## src/rtl/hms_time_counter.sv

```systemverilog
// BCD hours:minutes:seconds time-of-day counter with an internal seconds prescaler,
// a RUN / SET_MIN / SET_HOUR adjust machine and a one-cycle midnight pulse.
module hms_time_counter #(
    parameter int TICK_DIV = 100_000_000,
    parameter int HOUR_MOD = 24
) (
    input  logic       clk,
    input  logic       reset,
    input  logic       mode_btn,
    input  logic       up,
    input  logic       down,
    output logic [3:0] sec_lo,
    output logic [3:0] sec_hi,
    output logic [3:0] min_lo,
    output logic [3:0] min_hi,
    output logic [3:0] hr_lo,
    output logic [3:0] hr_hi,
    output logic [1:0] mode,
    output logic       day_carry
);

    localparam int             PW      = (TICK_DIV > 1) ? $clog2(TICK_DIV) : 1;
    localparam logic [PW-1:0]  PRE_MAX = PW'(TICK_DIV - 1);
    localparam logic [7:0]     SM_MAX  = 8'h59;
    localparam logic [7:0]     HR_MAX  = {4'((HOUR_MOD - 1) / 10), 4'((HOUR_MOD - 1) % 10)};

    typedef enum logic [1:0] {
        ST_RUN      = 2'b00,
        ST_SET_MIN  = 2'b01,
        ST_SET_HOUR = 2'b10
    } state_t;

    state_t        r_state;
    logic [PW-1:0] r_pre;
    logic [3:0]    r_sec_lo, r_sec_hi, r_min_lo, r_min_hi, r_hr_lo, r_hr_hi;
    logic          r_day_carry;

    state_t        w_state;
    logic [PW-1:0] w_pre;
    logic [3:0]    w_sec_lo, w_sec_hi, w_min_lo, w_min_hi, w_hr_lo, w_hr_hi;
    logic          w_day_carry;
    logic          w_tick;
    logic          w_inc;
    logic          w_dec;

    // BCD pair step with wrap at vmax (up) or to vmax from 00 (down).
    function automatic logic [7:0] bcd_inc(input logic [7:0] v, input logic [7:0] vmax);
        if (v == vmax)
            return 8'h00;
        if (v[3:0] == 4'd9)
            return {v[7:4] + 4'd1, 4'd0};
        return {v[7:4], v[3:0] + 4'd1};
    endfunction

    function automatic logic [7:0] bcd_dec(input logic [7:0] v, input logic [7:0] vmax);
        if (v == 8'h00)
            return vmax;
        if (v[3:0] == 4'd0)
            return {v[7:4] - 4'd1, 4'd9};
        return {v[7:4], v[3:0] - 4'd1};
    endfunction

    assign w_tick = (r_state == ST_RUN) && (r_pre == PRE_MAX);
    assign w_inc  = up & ~down;
    assign w_dec  = down & ~up;

    always_comb begin
        w_state     = r_state;
        w_pre       = '0;
        w_sec_lo    = r_sec_lo;
        w_sec_hi    = r_sec_hi;
        w_min_lo    = r_min_lo;
        w_min_hi    = r_min_hi;
        w_hr_lo     = r_hr_lo;
        w_hr_hi     = r_hr_hi;
        w_day_carry = 1'b0;

        case (r_state)
            ST_RUN: begin
                w_pre = w_tick ? '0 : r_pre + PW'(1);
                // Whole carry chain resolves in the tick cycle.
                if (w_tick) begin
                    {w_sec_hi, w_sec_lo} = bcd_inc({r_sec_hi, r_sec_lo}, SM_MAX);
                    if ({r_sec_hi, r_sec_lo} == SM_MAX) begin
                        {w_min_hi, w_min_lo} = bcd_inc({r_min_hi, r_min_lo}, SM_MAX);
                        if ({r_min_hi, r_min_lo} == SM_MAX) begin
                            {w_hr_hi, w_hr_lo} = bcd_inc({r_hr_hi, r_hr_lo}, HR_MAX);
                            w_day_carry = ({r_hr_hi, r_hr_lo} == HR_MAX);
                        end
                    end
                end
                if (mode_btn) begin
                    w_state  = ST_SET_MIN;
                    w_pre    = '0;
                    w_sec_lo = 4'd0;
                    w_sec_hi = 4'd0;
                end
            end
            ST_SET_MIN: begin
                if (w_inc)
                    {w_min_hi, w_min_lo} = bcd_inc({r_min_hi, r_min_lo}, SM_MAX);
                else if (w_dec)
                    {w_min_hi, w_min_lo} = bcd_dec({r_min_hi, r_min_lo}, SM_MAX);
                if (mode_btn)
                    w_state = ST_SET_HOUR;
            end
            ST_SET_HOUR: begin
                if (w_inc)
                    {w_hr_hi, w_hr_lo} = bcd_inc({r_hr_hi, r_hr_lo}, HR_MAX);
                else if (w_dec)
                    {w_hr_hi, w_hr_lo} = bcd_dec({r_hr_hi, r_hr_lo}, HR_MAX);
                if (mode_btn)
                    w_state = ST_RUN;
            end
            default: begin
                w_state = ST_RUN;
            end
        endcase
    end

    always_ff @(posedge clk or posedge reset) begin
        if (reset) begin
            r_state     <= ST_RUN;
            r_pre       <= '0;
            r_sec_lo    <= 4'd0;
            r_sec_hi    <= 4'd0;
            r_min_lo    <= 4'd0;
            r_min_hi    <= 4'd0;
            r_hr_lo     <= 4'd0;
            r_hr_hi     <= 4'd0;
            r_day_carry <= 1'b0;
        end else begin
            r_state     <= w_state;
            r_pre       <= w_pre;
            r_sec_lo    <= w_sec_lo;
            r_sec_hi    <= w_sec_hi;
            r_min_lo    <= w_min_lo;
            r_min_hi    <= w_min_hi;
            r_hr_lo     <= w_hr_lo;
            r_hr_hi     <= w_hr_hi;
            r_day_carry <= w_day_carry;
        end
    end

    assign sec_lo    = r_sec_lo;
    assign sec_hi    = r_sec_hi;
    assign min_lo    = r_min_lo;
    assign min_hi    = r_min_hi;
    assign hr_lo     = r_hr_lo;
    assign hr_hi     = r_hr_hi;
    assign mode      = r_state;
    assign day_carry = r_day_carry;

endmodule

```

## config.mk

```make
export PLATFORM = ihp-sg13g2
export DESIGN_NAME = hms_time_counter
export DESIGN_NICKNAME = d
export VERILOG_FILES = /design/src/rtl/hms_time_counter.sv
export SDC_FILE = /design/constraint.sdc
export NUM_CORES = 1
export LEC_CHECK = 0
export ABC_CLOCK_PERIOD_IN_PS = 1810
export BUFFER_PORTS_ARGS = -buffer_cell sg13g2_buf_2
export CAP_MARGIN = 10
export CORE_MARGIN = 22
export CORE_UTILIZATION = 25
export DETAILED_ROUTE_END_ITERATION = 10
export GPL_ROUTABILITY_DRIVEN = 0
export REMOVE_ABC_BUFFERS = 1
export SLEW_MARGIN = 20
export SYNTH_ARGS = -nofsm -noshare
export SYNTH_HDL_FRONTEND = slang
export SYNTH_SLANG_ARGS = --single-unit
```

## constraint.sdc

```tcl
create_clock -name clk -period 1.81 [get_ports clk]
set_input_delay 0.181 -clock clk [delete_from_list [all_inputs] [get_ports clk]]
set_output_delay 0.181 -clock clk [all_outputs]
set_load 0.005 [all_outputs]
```

==> results by group, run 1 <==
Clock tree
  • Clk slew on worst S/H paths: 0.03 ns
  • Cts repair resizes: 0
  • Clk sink count: 54
  • Total clock buffers created by CTS: 9
  • Clock Latency Late Sink: 0.18 ns
  • Hold bufs inserted after CTS: 0
  • Clock root cell: buf_8
  • CTS tree: built
  • Clock buffer depth: 2
  • Post-CTS setup buffer count: 0
  • H-tree Lvls: 3

Flow run
  • Max-cap viol count: 0

Global route
  • Metal4 usage: 0.03392%
  • Congestion Overflow GR: 0
  • GR Metal2 Demand/Resource: 9.668%
  • Global route hottest layer: Metal2
  • First-pass GRT wire length: 17,840 um
  • Initial antenna violation count: 0
  • Grt Metal3 use: 5.850%
  • Largest net degree at the start of global routing: 9
  • Number of global-route vias before repair: 2,908
  • GR Util All Layers: 3.777%

Critical path
  • R2R cell count: 7
  • CP peak stage delay: 0.33 ns
  • Worst setup path category: reg -> reg
  • CP max FO: 8
  • CP top delay family: simple AND/OR/NAND/NOR gates
  • Crit. End Element: register
  • Cell mode on critical path: o21ai_1
  • CP startpoint kind: register
  • Levels on crit path: 7
  • Crit-path slowest cell: or4_1
  • Worst EP required: 1.87 ns
  • Buf/Inv on CP: 0
  • CP Cell Sequence: nand4_1, nor4_1, and4_1, a21oi_2, or4_1, o21ai_1, o21ai_1
  • Worst path arrival time: 1.72 ns

Synthesis
  • Synthesized area: 6058 um^2
  • Syn avg cell area: 15.38 um^2
  • Synth top area share: 43.67%
  • Sequential area share after synthesis: 43.67%
  • Ys Warns: 1
  • Unique masters post-synth: 39
  • Top area cells in the synthesized netlist: dfrbpq_1 (44%), nor2_1 (5.3%), o21ai_1 (4.8%)
  • #FFs+latches synth: 54
  • Syn Inst Count: 394
  • Synth area leader: dfrbpq_1

Cells and area
  • Area Overhead vs Synth: 8.236%
  • Non-Filler Instances: 449
  • Share of cells above drive strength 1: 13.14%
  • # diodes: 0
  • Final nets: 454
  • Most frequent cells in the layout: dfrbpq_1 (54), nor2_1 (44), buf_2 (35)
  • Commonest non-fill, non-tap cell in the layout: dfrbpq_1

Timing
  • Max Clk Rate: 0.6020 GHz
  • Final setup violation count: 0
  • Unrepaired setup endpoints after global routing: no
  • Max-fanout violation count: 0
  • Worst-Margin Slew: 0.4685 ns
  • Clk_skew: 0.003745 ns
  • Final setup TNS: 0 ns
  • Slew HR: 81.31%
  • Fin crit share: 91.77%
  • Final-report max-slew violation count: 0
  • Period minus WS final: 1.661 ns
  • Final Hold Fails: 0

Route
  • Vias after detailed routing: 2,893
  • DR DRC count: 0
  • Drt wl/cell: 24.18 um
  • Drt pass-1 iters: 4
  • Antenna-violating nets left: 0
  • Final WL: 10,860 um
  • Vias per std cell: 6.443
  • DR iter-0 viols: 159

Power
  • Pwr/cell area: 534.1 nW/um^2
  • VDD IR-drop max: 0.005899 V
  • Overall power: 3.502 mW
  • Leakage: 1117 nW

Outcome
  • Status: complete, no violations

Die
  • Core area: 24,100 um^2
  • Die Y: 199.7 um
  • Die width: 199.7 um
  • Tap Count: 0
  • Die Area: 39,870 um^2
  • I/O Pins: 32
  • Initial core utilization: 25.14%
  • Num rows: 41

Min path
  • Worst hold path type: in -> reg
  • Hold path cells: 2

Placement
  • DP Wirelength: 8247 um
  • Port Buffers: 31
  • Placed cells: 436
[path summary, 6_finish.rpt]
check,startpoint,to,slack [ns]
max,r_pre[20],hr_hi[2],0.15
min,mode_btn,sec_hi[3],0.21
max reg2reg,r_pre[20],hr_hi[2],0.15
min reg2reg,r_pre[0],r_pre[0],0.31
max in group asynchronous,reset,day_carry,0.98
min in group asynchronous,reset,r_pre[18],0.37
[Yosys cell counts, drive strengths merged]
master and number:
and4 4, a21oi 12, nor2 46, nand3 23, and2 13, nor3 19, xor2 17, nand4 9
a22oi 16, or4 3, dfrbpq 54, xnor2 16, buf 21, nand2b 13, nand3b 6, or2 5
mux2 3, a21o 9, and3 4, inv 20, a221oi 2, or3 1, nor4 11, nand2 23
o21ai 32, nor2b 12
[metrics by stage]
| stage | hold slack [ns] | utilization, % | area (um^2) | setup WS (ns) |
|---|---|---|---|---|
| floorplan | 0.2533 | - | 5792 | 0.2556 |
| global placement | 0.3026 | 26.19 | 6312 | 0.1809 |
| detailed placement | 0.3075 | 26.19 | 6312 | 0.1375 |
| CTS | 0.1999 | 27.12 | 6535 | 0.1432 |
| global route | 0.2138 | 27.21 | 6557 | 0.01122 |
| finish | 0.2058 | 27.21 | 6557 | 0.1489 |
[routing by layer]
layer	vias to the layer above	routed length (um)	share of wire [%]
Metal3	60	4761	44
Metal2	1307	5841	54
Metal1	1524	-	-
Metal4	2	249	2.3
Metal5	-	5	0.046
[cell type report]
| class | count | area, um^2 |
|---|---|---|
| flip-flops and latches | 54 | 2645 |
| repair buffers | 65 | 542.5 |
| clock inverters | 2 | 10.89 |
| fillers | 1654 | 17550 |
| clock buffers | 9 | 212.3 |
| inverters | 20 | 110.7 |
| multi-input cells | 299 | 3035 |
[state kept, by name, indices dropped and copies added (netlist names)]
signal,flops
mode,2
r_pre,27
min_hi,4
min_lo,4
hr_lo,4
sec_lo,4
day_carry,1
hr_hi,4
sec_hi,4
[kinds of logic after synthesis]
| kind of cell | synth area share, % |
|---|---|
| xor gates and xnor gates | 7.907 |
| AOI/OAI and AO/OA | 11.91 |
| DFF | 43.67 |
| and+or+nand+nor | 29.38 |
| buffers and inverters | 6.230 |
| muxes | 0.8986 |
[worst reg2reg max path: stages, from the launching register on]
cell	delay [ns]
dfrbpq_1	0.23
nand4_1	0.21
nor4_1	0.20
and4_1	0.29
a21oi_2	0.10
or4_1	0.33
o21ai_1	0.13
o21ai_1	0.06
[power breakdown]
group / internal [mW] / switching, mW / total [mW]
logic: 0.370 / 0.544 / 0.914
registers: 1.81 / 0.114 / 1.93
clock network: 0.370 / 0.291 / 0.662
total: 2.55 / 0.949 / 3.50
No activity file was read; power rests on OpenSTA's default activity.
==> run 2, diff against run 1 <==
--- a/config.mk
+++ b/config.mk
@@ -5,7 +5,7 @@
 export SDC_FILE = /design/constraint.sdc
 export NUM_CORES = 1
 export LEC_CHECK = 0
-export ABC_CLOCK_PERIOD_IN_PS = 1810
+export ABC_CLOCK_PERIOD_IN_PS = 2000
 export BUFFER_PORTS_ARGS = -buffer_cell sg13g2_buf_2
 export CAP_MARGIN = 10
 export CORE_MARGIN = 22
@@ -13,6 +13,7 @@
 export DETAILED_ROUTE_END_ITERATION = 10
 export GPL_ROUTABILITY_DRIVEN = 0
 export REMOVE_ABC_BUFFERS = 1
+export SKIP_CTS_REPAIR_TIMING = 1
 export SLEW_MARGIN = 20
 export SYNTH_ARGS = -nofsm -noshare
 export SYNTH_HDL_FRONTEND = slang
==> constraint.sdc (replaced) <==
create_clock -name clk -period 2 [get_ports clk]
set_input_delay 0.2 -clock clk [delete_from_list [all_inputs] [get_ports clk]]
set_output_delay 0.2 -clock clk [all_outputs]
set_load 0.005 [all_outputs]
==> run 2 against run 1 <==
Effect of this change: combinational power decreased by 13%; setup slack improved by 0.082 ns; global-route usage decreased by 0.072 points; final area decreased by 0.55%; first-iteration DRC count decreased by 14%; cell count decreased by 0.89%; fmax decreased by 6.1%; largest cell class unchanged; highest routed layer unchanged.
==> results by group, run 2 (synthesis results as in run 1) <==
Clock tree
  • Total clock buffers created by CTS: 9 (unchanged)
  • Clock root cell: buf_8
  • CTS tree: built
  • Clock Latency Late Sink: 0.17 ns (about the same)
  • Clk slew on worst S/H paths: 0.03 ns (about the same)
  • H-tree Lvls: 3 (unchanged)
  • Clock buffer depth: 2 (unchanged)
  • Clk sink count: 54 (unchanged)

Cells and area
  • Area Overhead vs Synth: 7.637%
  • Most frequent cells in the layout: dfrbpq_1 (54), nor2_1 (44), buf_2 (35)
  • Share of cells above drive strength 1: 13.03% (-0.11 points)
  • Max reg flops: 27 (unchanged)
  • Final nets: 450 (-0.88%)
  • Top reg by flops: r_pre
  • # diodes: 0 (unchanged)
  • Commonest non-fill, non-tap cell in the layout: dfrbpq_1

Timing
  • Final setup violation count: 0 (unchanged)
  • Worst-Margin Slew: 0.4846 ns (+0.01609 ns)
  • Final-report max-slew violation count: 0 (unchanged)
  • Slew HR: 80.67% (-0.64 points)
  • Max Clk Rate: 0.5653 GHz (-6.1%)
  • Max-fanout violation count: 0 (unchanged)
  • Final setup TNS: 0 ns (unchanged)
  • Final Hold Fails: 0 (unchanged)
  • Period minus WS final: 1.769 ns (+0.1078 ns)
  • Final Worst Setup Slack: 0.2312 ns (+0.08223 ns)
  • WHS: 0.2211 ns (+0.01525 ns)
  • Fin crit share: 88.44% (-3.3 points)
  • Unrepaired setup endpoints after global routing: no
  • Clk_skew: 0.004580 ns (+0.0008354 ns)

Power
  • Combinational share of power: 25.5% (-0.6 points)
  • Net Sw Frac: 26.62% (-0.46 points)
  • Flop pwr share: 55.8% (+0.8 points)
  • Leakage: 1122 nW (+0.51%)
  • Pwr/cell area: 481.0 nW/um^2 (-10%)
  • VDD IR-drop max: 0.006462 V (+9.5%)
  • Switching power: 0.8350 mW (-12%)
  • Clock power frac: 18.7% (-0.2 points)
  • Pint: 2.300 mW (-9.9%)

Global route
  • Largest net degree at the start of global routing: 9 (unchanged)
  • Congestion Overflow GR: 0 (unchanged)
  • First-pass GRT wire length: 17,600 um (-1.3%)
  • Initial antenna violation count: 0 (unchanged)
  • Number of global-route vias before repair: 2,824 (-2.9%)
  • GR Util All Layers: 3.705% (-0.072 points)

Critical path
  • CP peak stage delay: 0.35 ns (+0.02 ns)
  • CP max FO: 8 (unchanged)
  • CP Cell Sequence: nand2b_1, or4_1, nor3_1, a22oi_1, nor2_2, o21ai_1, a21o_1
  • CP startpoint kind: register
  • Buf/Inv on CP: 0 (unchanged)
  • Crit-path slowest cell: a22oi_1
  • Worst path arrival time: 1.83 ns (+0.11 ns)
  • Crit. End Element: register
  • Worst setup path category: reg -> reg
  • Worst EP required: 2.06 ns (+0.19 ns)
  • CP top delay family: simple AND/OR/NAND/NOR gates

Outcome
  • Status: complete, no violations

Route
  • DR DRC count: 0 (unchanged)
  • DR iter-0 viols: 136 (-14%)
  • Vias per std cell: 6.458 (+0.24%)
  • Drt pass-1 iters: 4 (unchanged)
  • Drt wl/cell: 24.53 um (+1.4%)
  • Final WL: 10,920 um (+0.53%)
  • Vias after detailed routing: 2,874 (-0.66%)
  • Antenna-violating nets left: 0 (unchanged)

Die
  • Core area: 24,100 um^2 (unchanged)
  • Num rows: 41 (unchanged)
  • Die Area: 39,870 um^2 (unchanged)
  • Tap Count: 0 (unchanged)
  • Die width: 199.7 um (unchanged)
  • Initial core utilization: 25.14% (unchanged)
  • I/O Pins: 32 (unchanged)
  • Die Y: 199.7 um (unchanged)

Flow run
  • Max-cap viol count: 0 (unchanged)

Min path
  • Worst hold path type: in -> reg

Placement
  • Port Buffers: 31 (unchanged)
  • DP Wirelength: 8544 um (+3.6%)
  • Setup Slack @ Placement: 0.2244 ns (+0.08695 ns)
==> run 2: changes by cell type in the layout (fill, tap and decap cells not counted) <==
cell	previous run	this run
buf_4	1	0
buf_1	29	26
==> run 2: metrics by stage <==
| stage | power [mW] | util (%) | instances | cell area, um^2 |
|---|---|---|---|---|
| 6_report | 3.136 | 27.06 | 445 | 6521 |
| 5_1_grt | 3.322 | 27.06 | 445 | 6521 |
| 4_1_cts | 3.166 | 27.06 | 445 | 6521 |
| 3_5_place_dp | 2.569 | 26.13 | 434 | 6298 |
| 3_3_place_gp | 2.552 | 26.13 | 434 | 6298 |
| 2_1_floorplan | 2.258 | - | 373 | 5792 |
==> run 2: cell type report <==
class                   count  area [um^2]
clock buffers               9        212.3
clock inverters             2        10.89
fillers                  1641        17580
inverters                  20        110.7
multi-input cells         299         3035
flip-flops and latches     54         2645
repair buffers             61        506.2
==> run 2: path summary, 6_finish.rpt <==
check / from / slack (ns) / cells past startpoint / end
setup / recovery: sec_lo[2] / 0.23 / 7 / min_hi[3]
hold / removal: mode_btn / 0.22 / 2 / sec_hi[3]
setup reg to reg: sec_lo[2] / 0.23 / 7 / min_hi[3]
hold reg to reg: r_pre[0] / 0.31 / 1 / r_pre[0]
max in group asynchronous: reset / 1.12 / 5 / r_pre[4]
min in group asynchronous: reset / 0.33 / 2 / r_pre[20]
==> run 2: power by group through the flow <==
stage | Sequential [mW] | Combinational, mW | Clock [mW]
finish | 1.75 | 0.798 | 0.587
global route | 1.77 | 0.906 | 0.648
CTS | 1.75 | 0.808 | 0.607
detailed placement | 1.76 | 0.804 | 0
global placement | 1.76 | 0.793 | 0
floorplan | 1.80 | 0.460 | 0
==> run 2: layer usage <==
layer | vias up | wire (um) | track usage [%]
Metal3 | 53 | 4742 | 5.675
Metal4 | 2 | 183 | 0.01131
Metal5 | - | 10 | 0
Metal2 | 1308 | 5981 | 9.588
Metal1 | 1511 | - | -
==> run 3, diff against run 2 <==
--- a/config.mk
+++ b/config.mk
@@ -8,11 +8,15 @@
 export ABC_CLOCK_PERIOD_IN_PS = 2000
 export BUFFER_PORTS_ARGS = -buffer_cell sg13g2_buf_2
 export CAP_MARGIN = 10
+export CELL_PAD_IN_SITES_DETAIL_PLACEMENT = 1
+export CELL_PAD_IN_SITES_GLOBAL_PLACEMENT = 2
 export CORE_MARGIN = 22
 export CORE_UTILIZATION = 25
 export DETAILED_ROUTE_END_ITERATION = 10
 export GPL_ROUTABILITY_DRIVEN = 0
+export PLACE_DENSITY_LB_ADDON = 0.1
 export REMOVE_ABC_BUFFERS = 1
+export SETUP_SLACK_MARGIN = 0.5
 export SKIP_CTS_REPAIR_TIMING = 1
 export SLEW_MARGIN = 20
 export SYNTH_ARGS = -nofsm -noshare
==> run 3 against run 2 <==
Effect of this change: hold slack better by 0.040 ns; fmax rose by 16%; routed wire length rose by 20%; via count rose by 2.0%; critical path depth increased by 1; register-to-register slack improved by 0.24 ns; combinational power rose by 16%; sequential power about the same; non-clock buffer count up 35; cell count grew 7.9%.
==> results by group, run 3 (synthesis results as in run 1) <==
Outcome
  • Status: complete, no violations

Die
  • Die width: 199.7 um (unchanged)
  • I/O Pins: 32 (unchanged)
  • Num rows: 41 (unchanged)
  • Die Area: 39,870 um^2 (unchanged)
  • Initial core utilization: 25.14% (unchanged)
  • Die Y: 199.7 um (unchanged)
  • Tap Count: 0 (unchanged)
  • Core area: 24,100 um^2 (unchanged)

Power
  • Clock power frac: 18.9% (+0.2 points)
  • Combinational share of power: 28.2% (+2.7 points)
  • Leakage: 1055 nW (-6.0%)
  • Flop pwr share: 53.0% (-2.8 points)
  • Net Sw Frac: 28.20% (+1.6 points)
  • Switching power: 0.9285 mW (+11%)
  • Pwr/cell area: 476.0 nW/um^2 (-1.0%)
  • Pint: 2.363 mW (+2.7%)
  • Overall power: 3.292 mW (+5.0%)
  • VDD IR-drop max: 0.004231 V (-35%)

Clock tree
  • Clock Latency Late Sink: 0.18 ns (about the same)
  • Total clock buffers created by CTS: 9 (unchanged)
  • CTS tree: built
  • Clock buffer depth: 2 (unchanged)
  • H-tree Lvls: 3 (unchanged)
  • Clk sink count: 54 (unchanged)
  • Clock root cell: buf_8
  • Clk slew on worst S/H paths: 0.03 ns (about the same)

Critical path
  • Crit. End Element: register
  • CP peak stage delay: 0.33 ns (-0.02 ns)
  • Reg-to-reg setup timing slack: 0.47 ns (+0.24 ns)
  • CP Cell Sequence: nand4_1, buf_2, nor4_2, and4_2, a21oi_2, or4_2, nand2_1, nand4_1
  • Worst path arrival time: 1.58 ns (-0.25 ns)
  • Worst EP required: 2.05 ns (about the same)
  • Cell mode on critical path: nand4_1
  • Worst setup path category: reg -> reg
  • Crit-path slowest cell: or4_2
  • CP startpoint kind: register
  • CP top delay family: simple AND/OR/NAND/NOR gates
  • Buf/Inv on CP: 1 (+1)
  • CP max FO: 8 (unchanged)

Route
  • Final WL: 13,120 um (+20%)
  • WL Metal3: 6123 um (+29%)
  • DR iter-0 viols: 108 (-21%)
  • DRT Metal2 WL: 6992 um (+17%)
  • Antenna-violating nets left: 0 (unchanged)
  • WL Metal4: 7 um (-96%)
  • Vias per std cell: 6.106 (-5.5%)
  • Drt wl/cell: 27.34 um (+11%)
  • DR DRC count: 0 (unchanged)
  • Vias after detailed routing: 2,931 (+2.0%)
  • Drt pass-1 iters: 4 (unchanged)

Timing
  • Max-fanout violation count: 0 (unchanged)
  • Period minus WS final: 1.527 ns (-0.2416 ns)
  • Unrepaired setup endpoints after global routing: yes
  • Final Hold Fails: 0 (unchanged)
  • Clk_skew: 0.003589 ns (-0.0009907 ns)
  • Slew HR: 89.62% (+8.9 points)
  • Fin crit share: 76.36% (-12 points)
  • Final-report max-slew violation count: 0 (unchanged)
  • Final setup TNS: 0 ns (unchanged)
  • Worst-Margin Slew: 0.2603 ns (-0.2243 ns)
  • Final setup violation count: 0 (unchanged)
  • Max Clk Rate: 0.6548 GHz (+16%)

Placement
  • DP Wirelength: 9602 um (+12%)
  • Post-Place Cell Area: 6329 um^2 (+0.49%)
  • Port Buffers: 31 (unchanged)
  • Placed cells: 439 (+1.2%)

Global route
  • Congestion Overflow GR: 0 (unchanged)
  • First-pass GRT wire length: 20,430 um (+16%)
  • Number of global-route vias before repair: 3,194 (+13%)
  • GR Util All Layers: 4.486% (+0.78 points)
  • Initial antenna violation count: 0 (unchanged)
  • Largest net degree at the start of global routing: 9 (unchanged)

Cells and area
  • Max reg flops: 27 (unchanged)
  • # diodes: 0 (unchanged)
  • Final nets: 485 (+7.8%)
  • Non-Filler Instances: 480 (+7.9%)
  • Fill count: 1,809 (+10%)
  • Commonest non-fill, non-tap cell in the layout: buf_1
  • Core Util, Final: 28.70% (+1.6 points)
  • Most frequent cells in the layout: buf_1 (57), nor2_1 (42), dfrbpq_1 (42)
  • Share of cells above drive strength 1: 18.13% (+5.1 points)
  • Top reg by flops: r_pre
  • Area Overhead vs Synth: 14.17%
  • Final instance area: 6916 um^2 (+6.1%)

Min path
  • Worst hold path type: in -> reg

Flow run
  • Max-cap viol count: 0 (unchanged)
==> run 3: path summary, 6_finish.rpt <==
kind / start / to / cells past startpoint
max reg2reg: r_pre[22] / hr_hi[1] / 8
max in group asynchronous: reset / hr_hi[3] / 4
max: r_pre[22] / hr_hi[1] / 8
min in group asynchronous: reset / r_pre[20] / 2
min reg2reg: hr_hi[3] / hr_hi[3] / 2
min: mode_btn / mode[1] / 3
==> run 3: power groups by stage <==
stage | clock network, mW | logic, mW | registers, mW
floorplan | 0 | 0.460 | 1.80
global placement | 0 | 0.864 | 1.76
detailed placement | 0 | 0.855 | 1.76
CTS | 0.654 | 0.860 | 1.74
global route | 0.689 | 1.06 | 1.76
finish | 0.621 | 0.927 | 1.74
==> run 3: through the flow <==
step / setup WS, ns / hold slack (ns)
finish: 0.4727 / 0.2615
global route: 0.3986 / 0.2628
CTS: 0.2016 / 0.2460
detailed placement: 0.1970 / 0.3036
global placement: 0.2714 / 0.3016
floorplan: 0.4456 / 0.2723
==> run 3: cell type report <==
class / count / area (um^2) / area share [%]
Clock buffer: 9 / 212.3 / 3.069
Clock inverter: 2 / 10.89 / 0.1574
Inverter: 20 / 123.4 / 1.784
Multi-Input combinational cell: 299 / 3101 / 44.83
Sequential cell: 54 / 2667 / 38.56
Timing Repair Buffer: 96 / 802.0 / 11.59
==> run 3: routing by layer <==
| metal | vias up | part of all wire (%) | track usage (%) |
|---|---|---|---|
| Metal3 | 4 | 47 | 7.698 |
| Metal2 | 1346 | 53 | 10.55 |
| Metal4 | 0 | 0.053 | 0 |
| Metal5 | - | 0 | 0 |
| Metal1 | 1581 | - | - |
==> run 3: tightest hold or removal path, cell delays in order <==
cell	delay, ns
buf_2	0.11
nand3b_1	0.06
o21ai_1	0.04
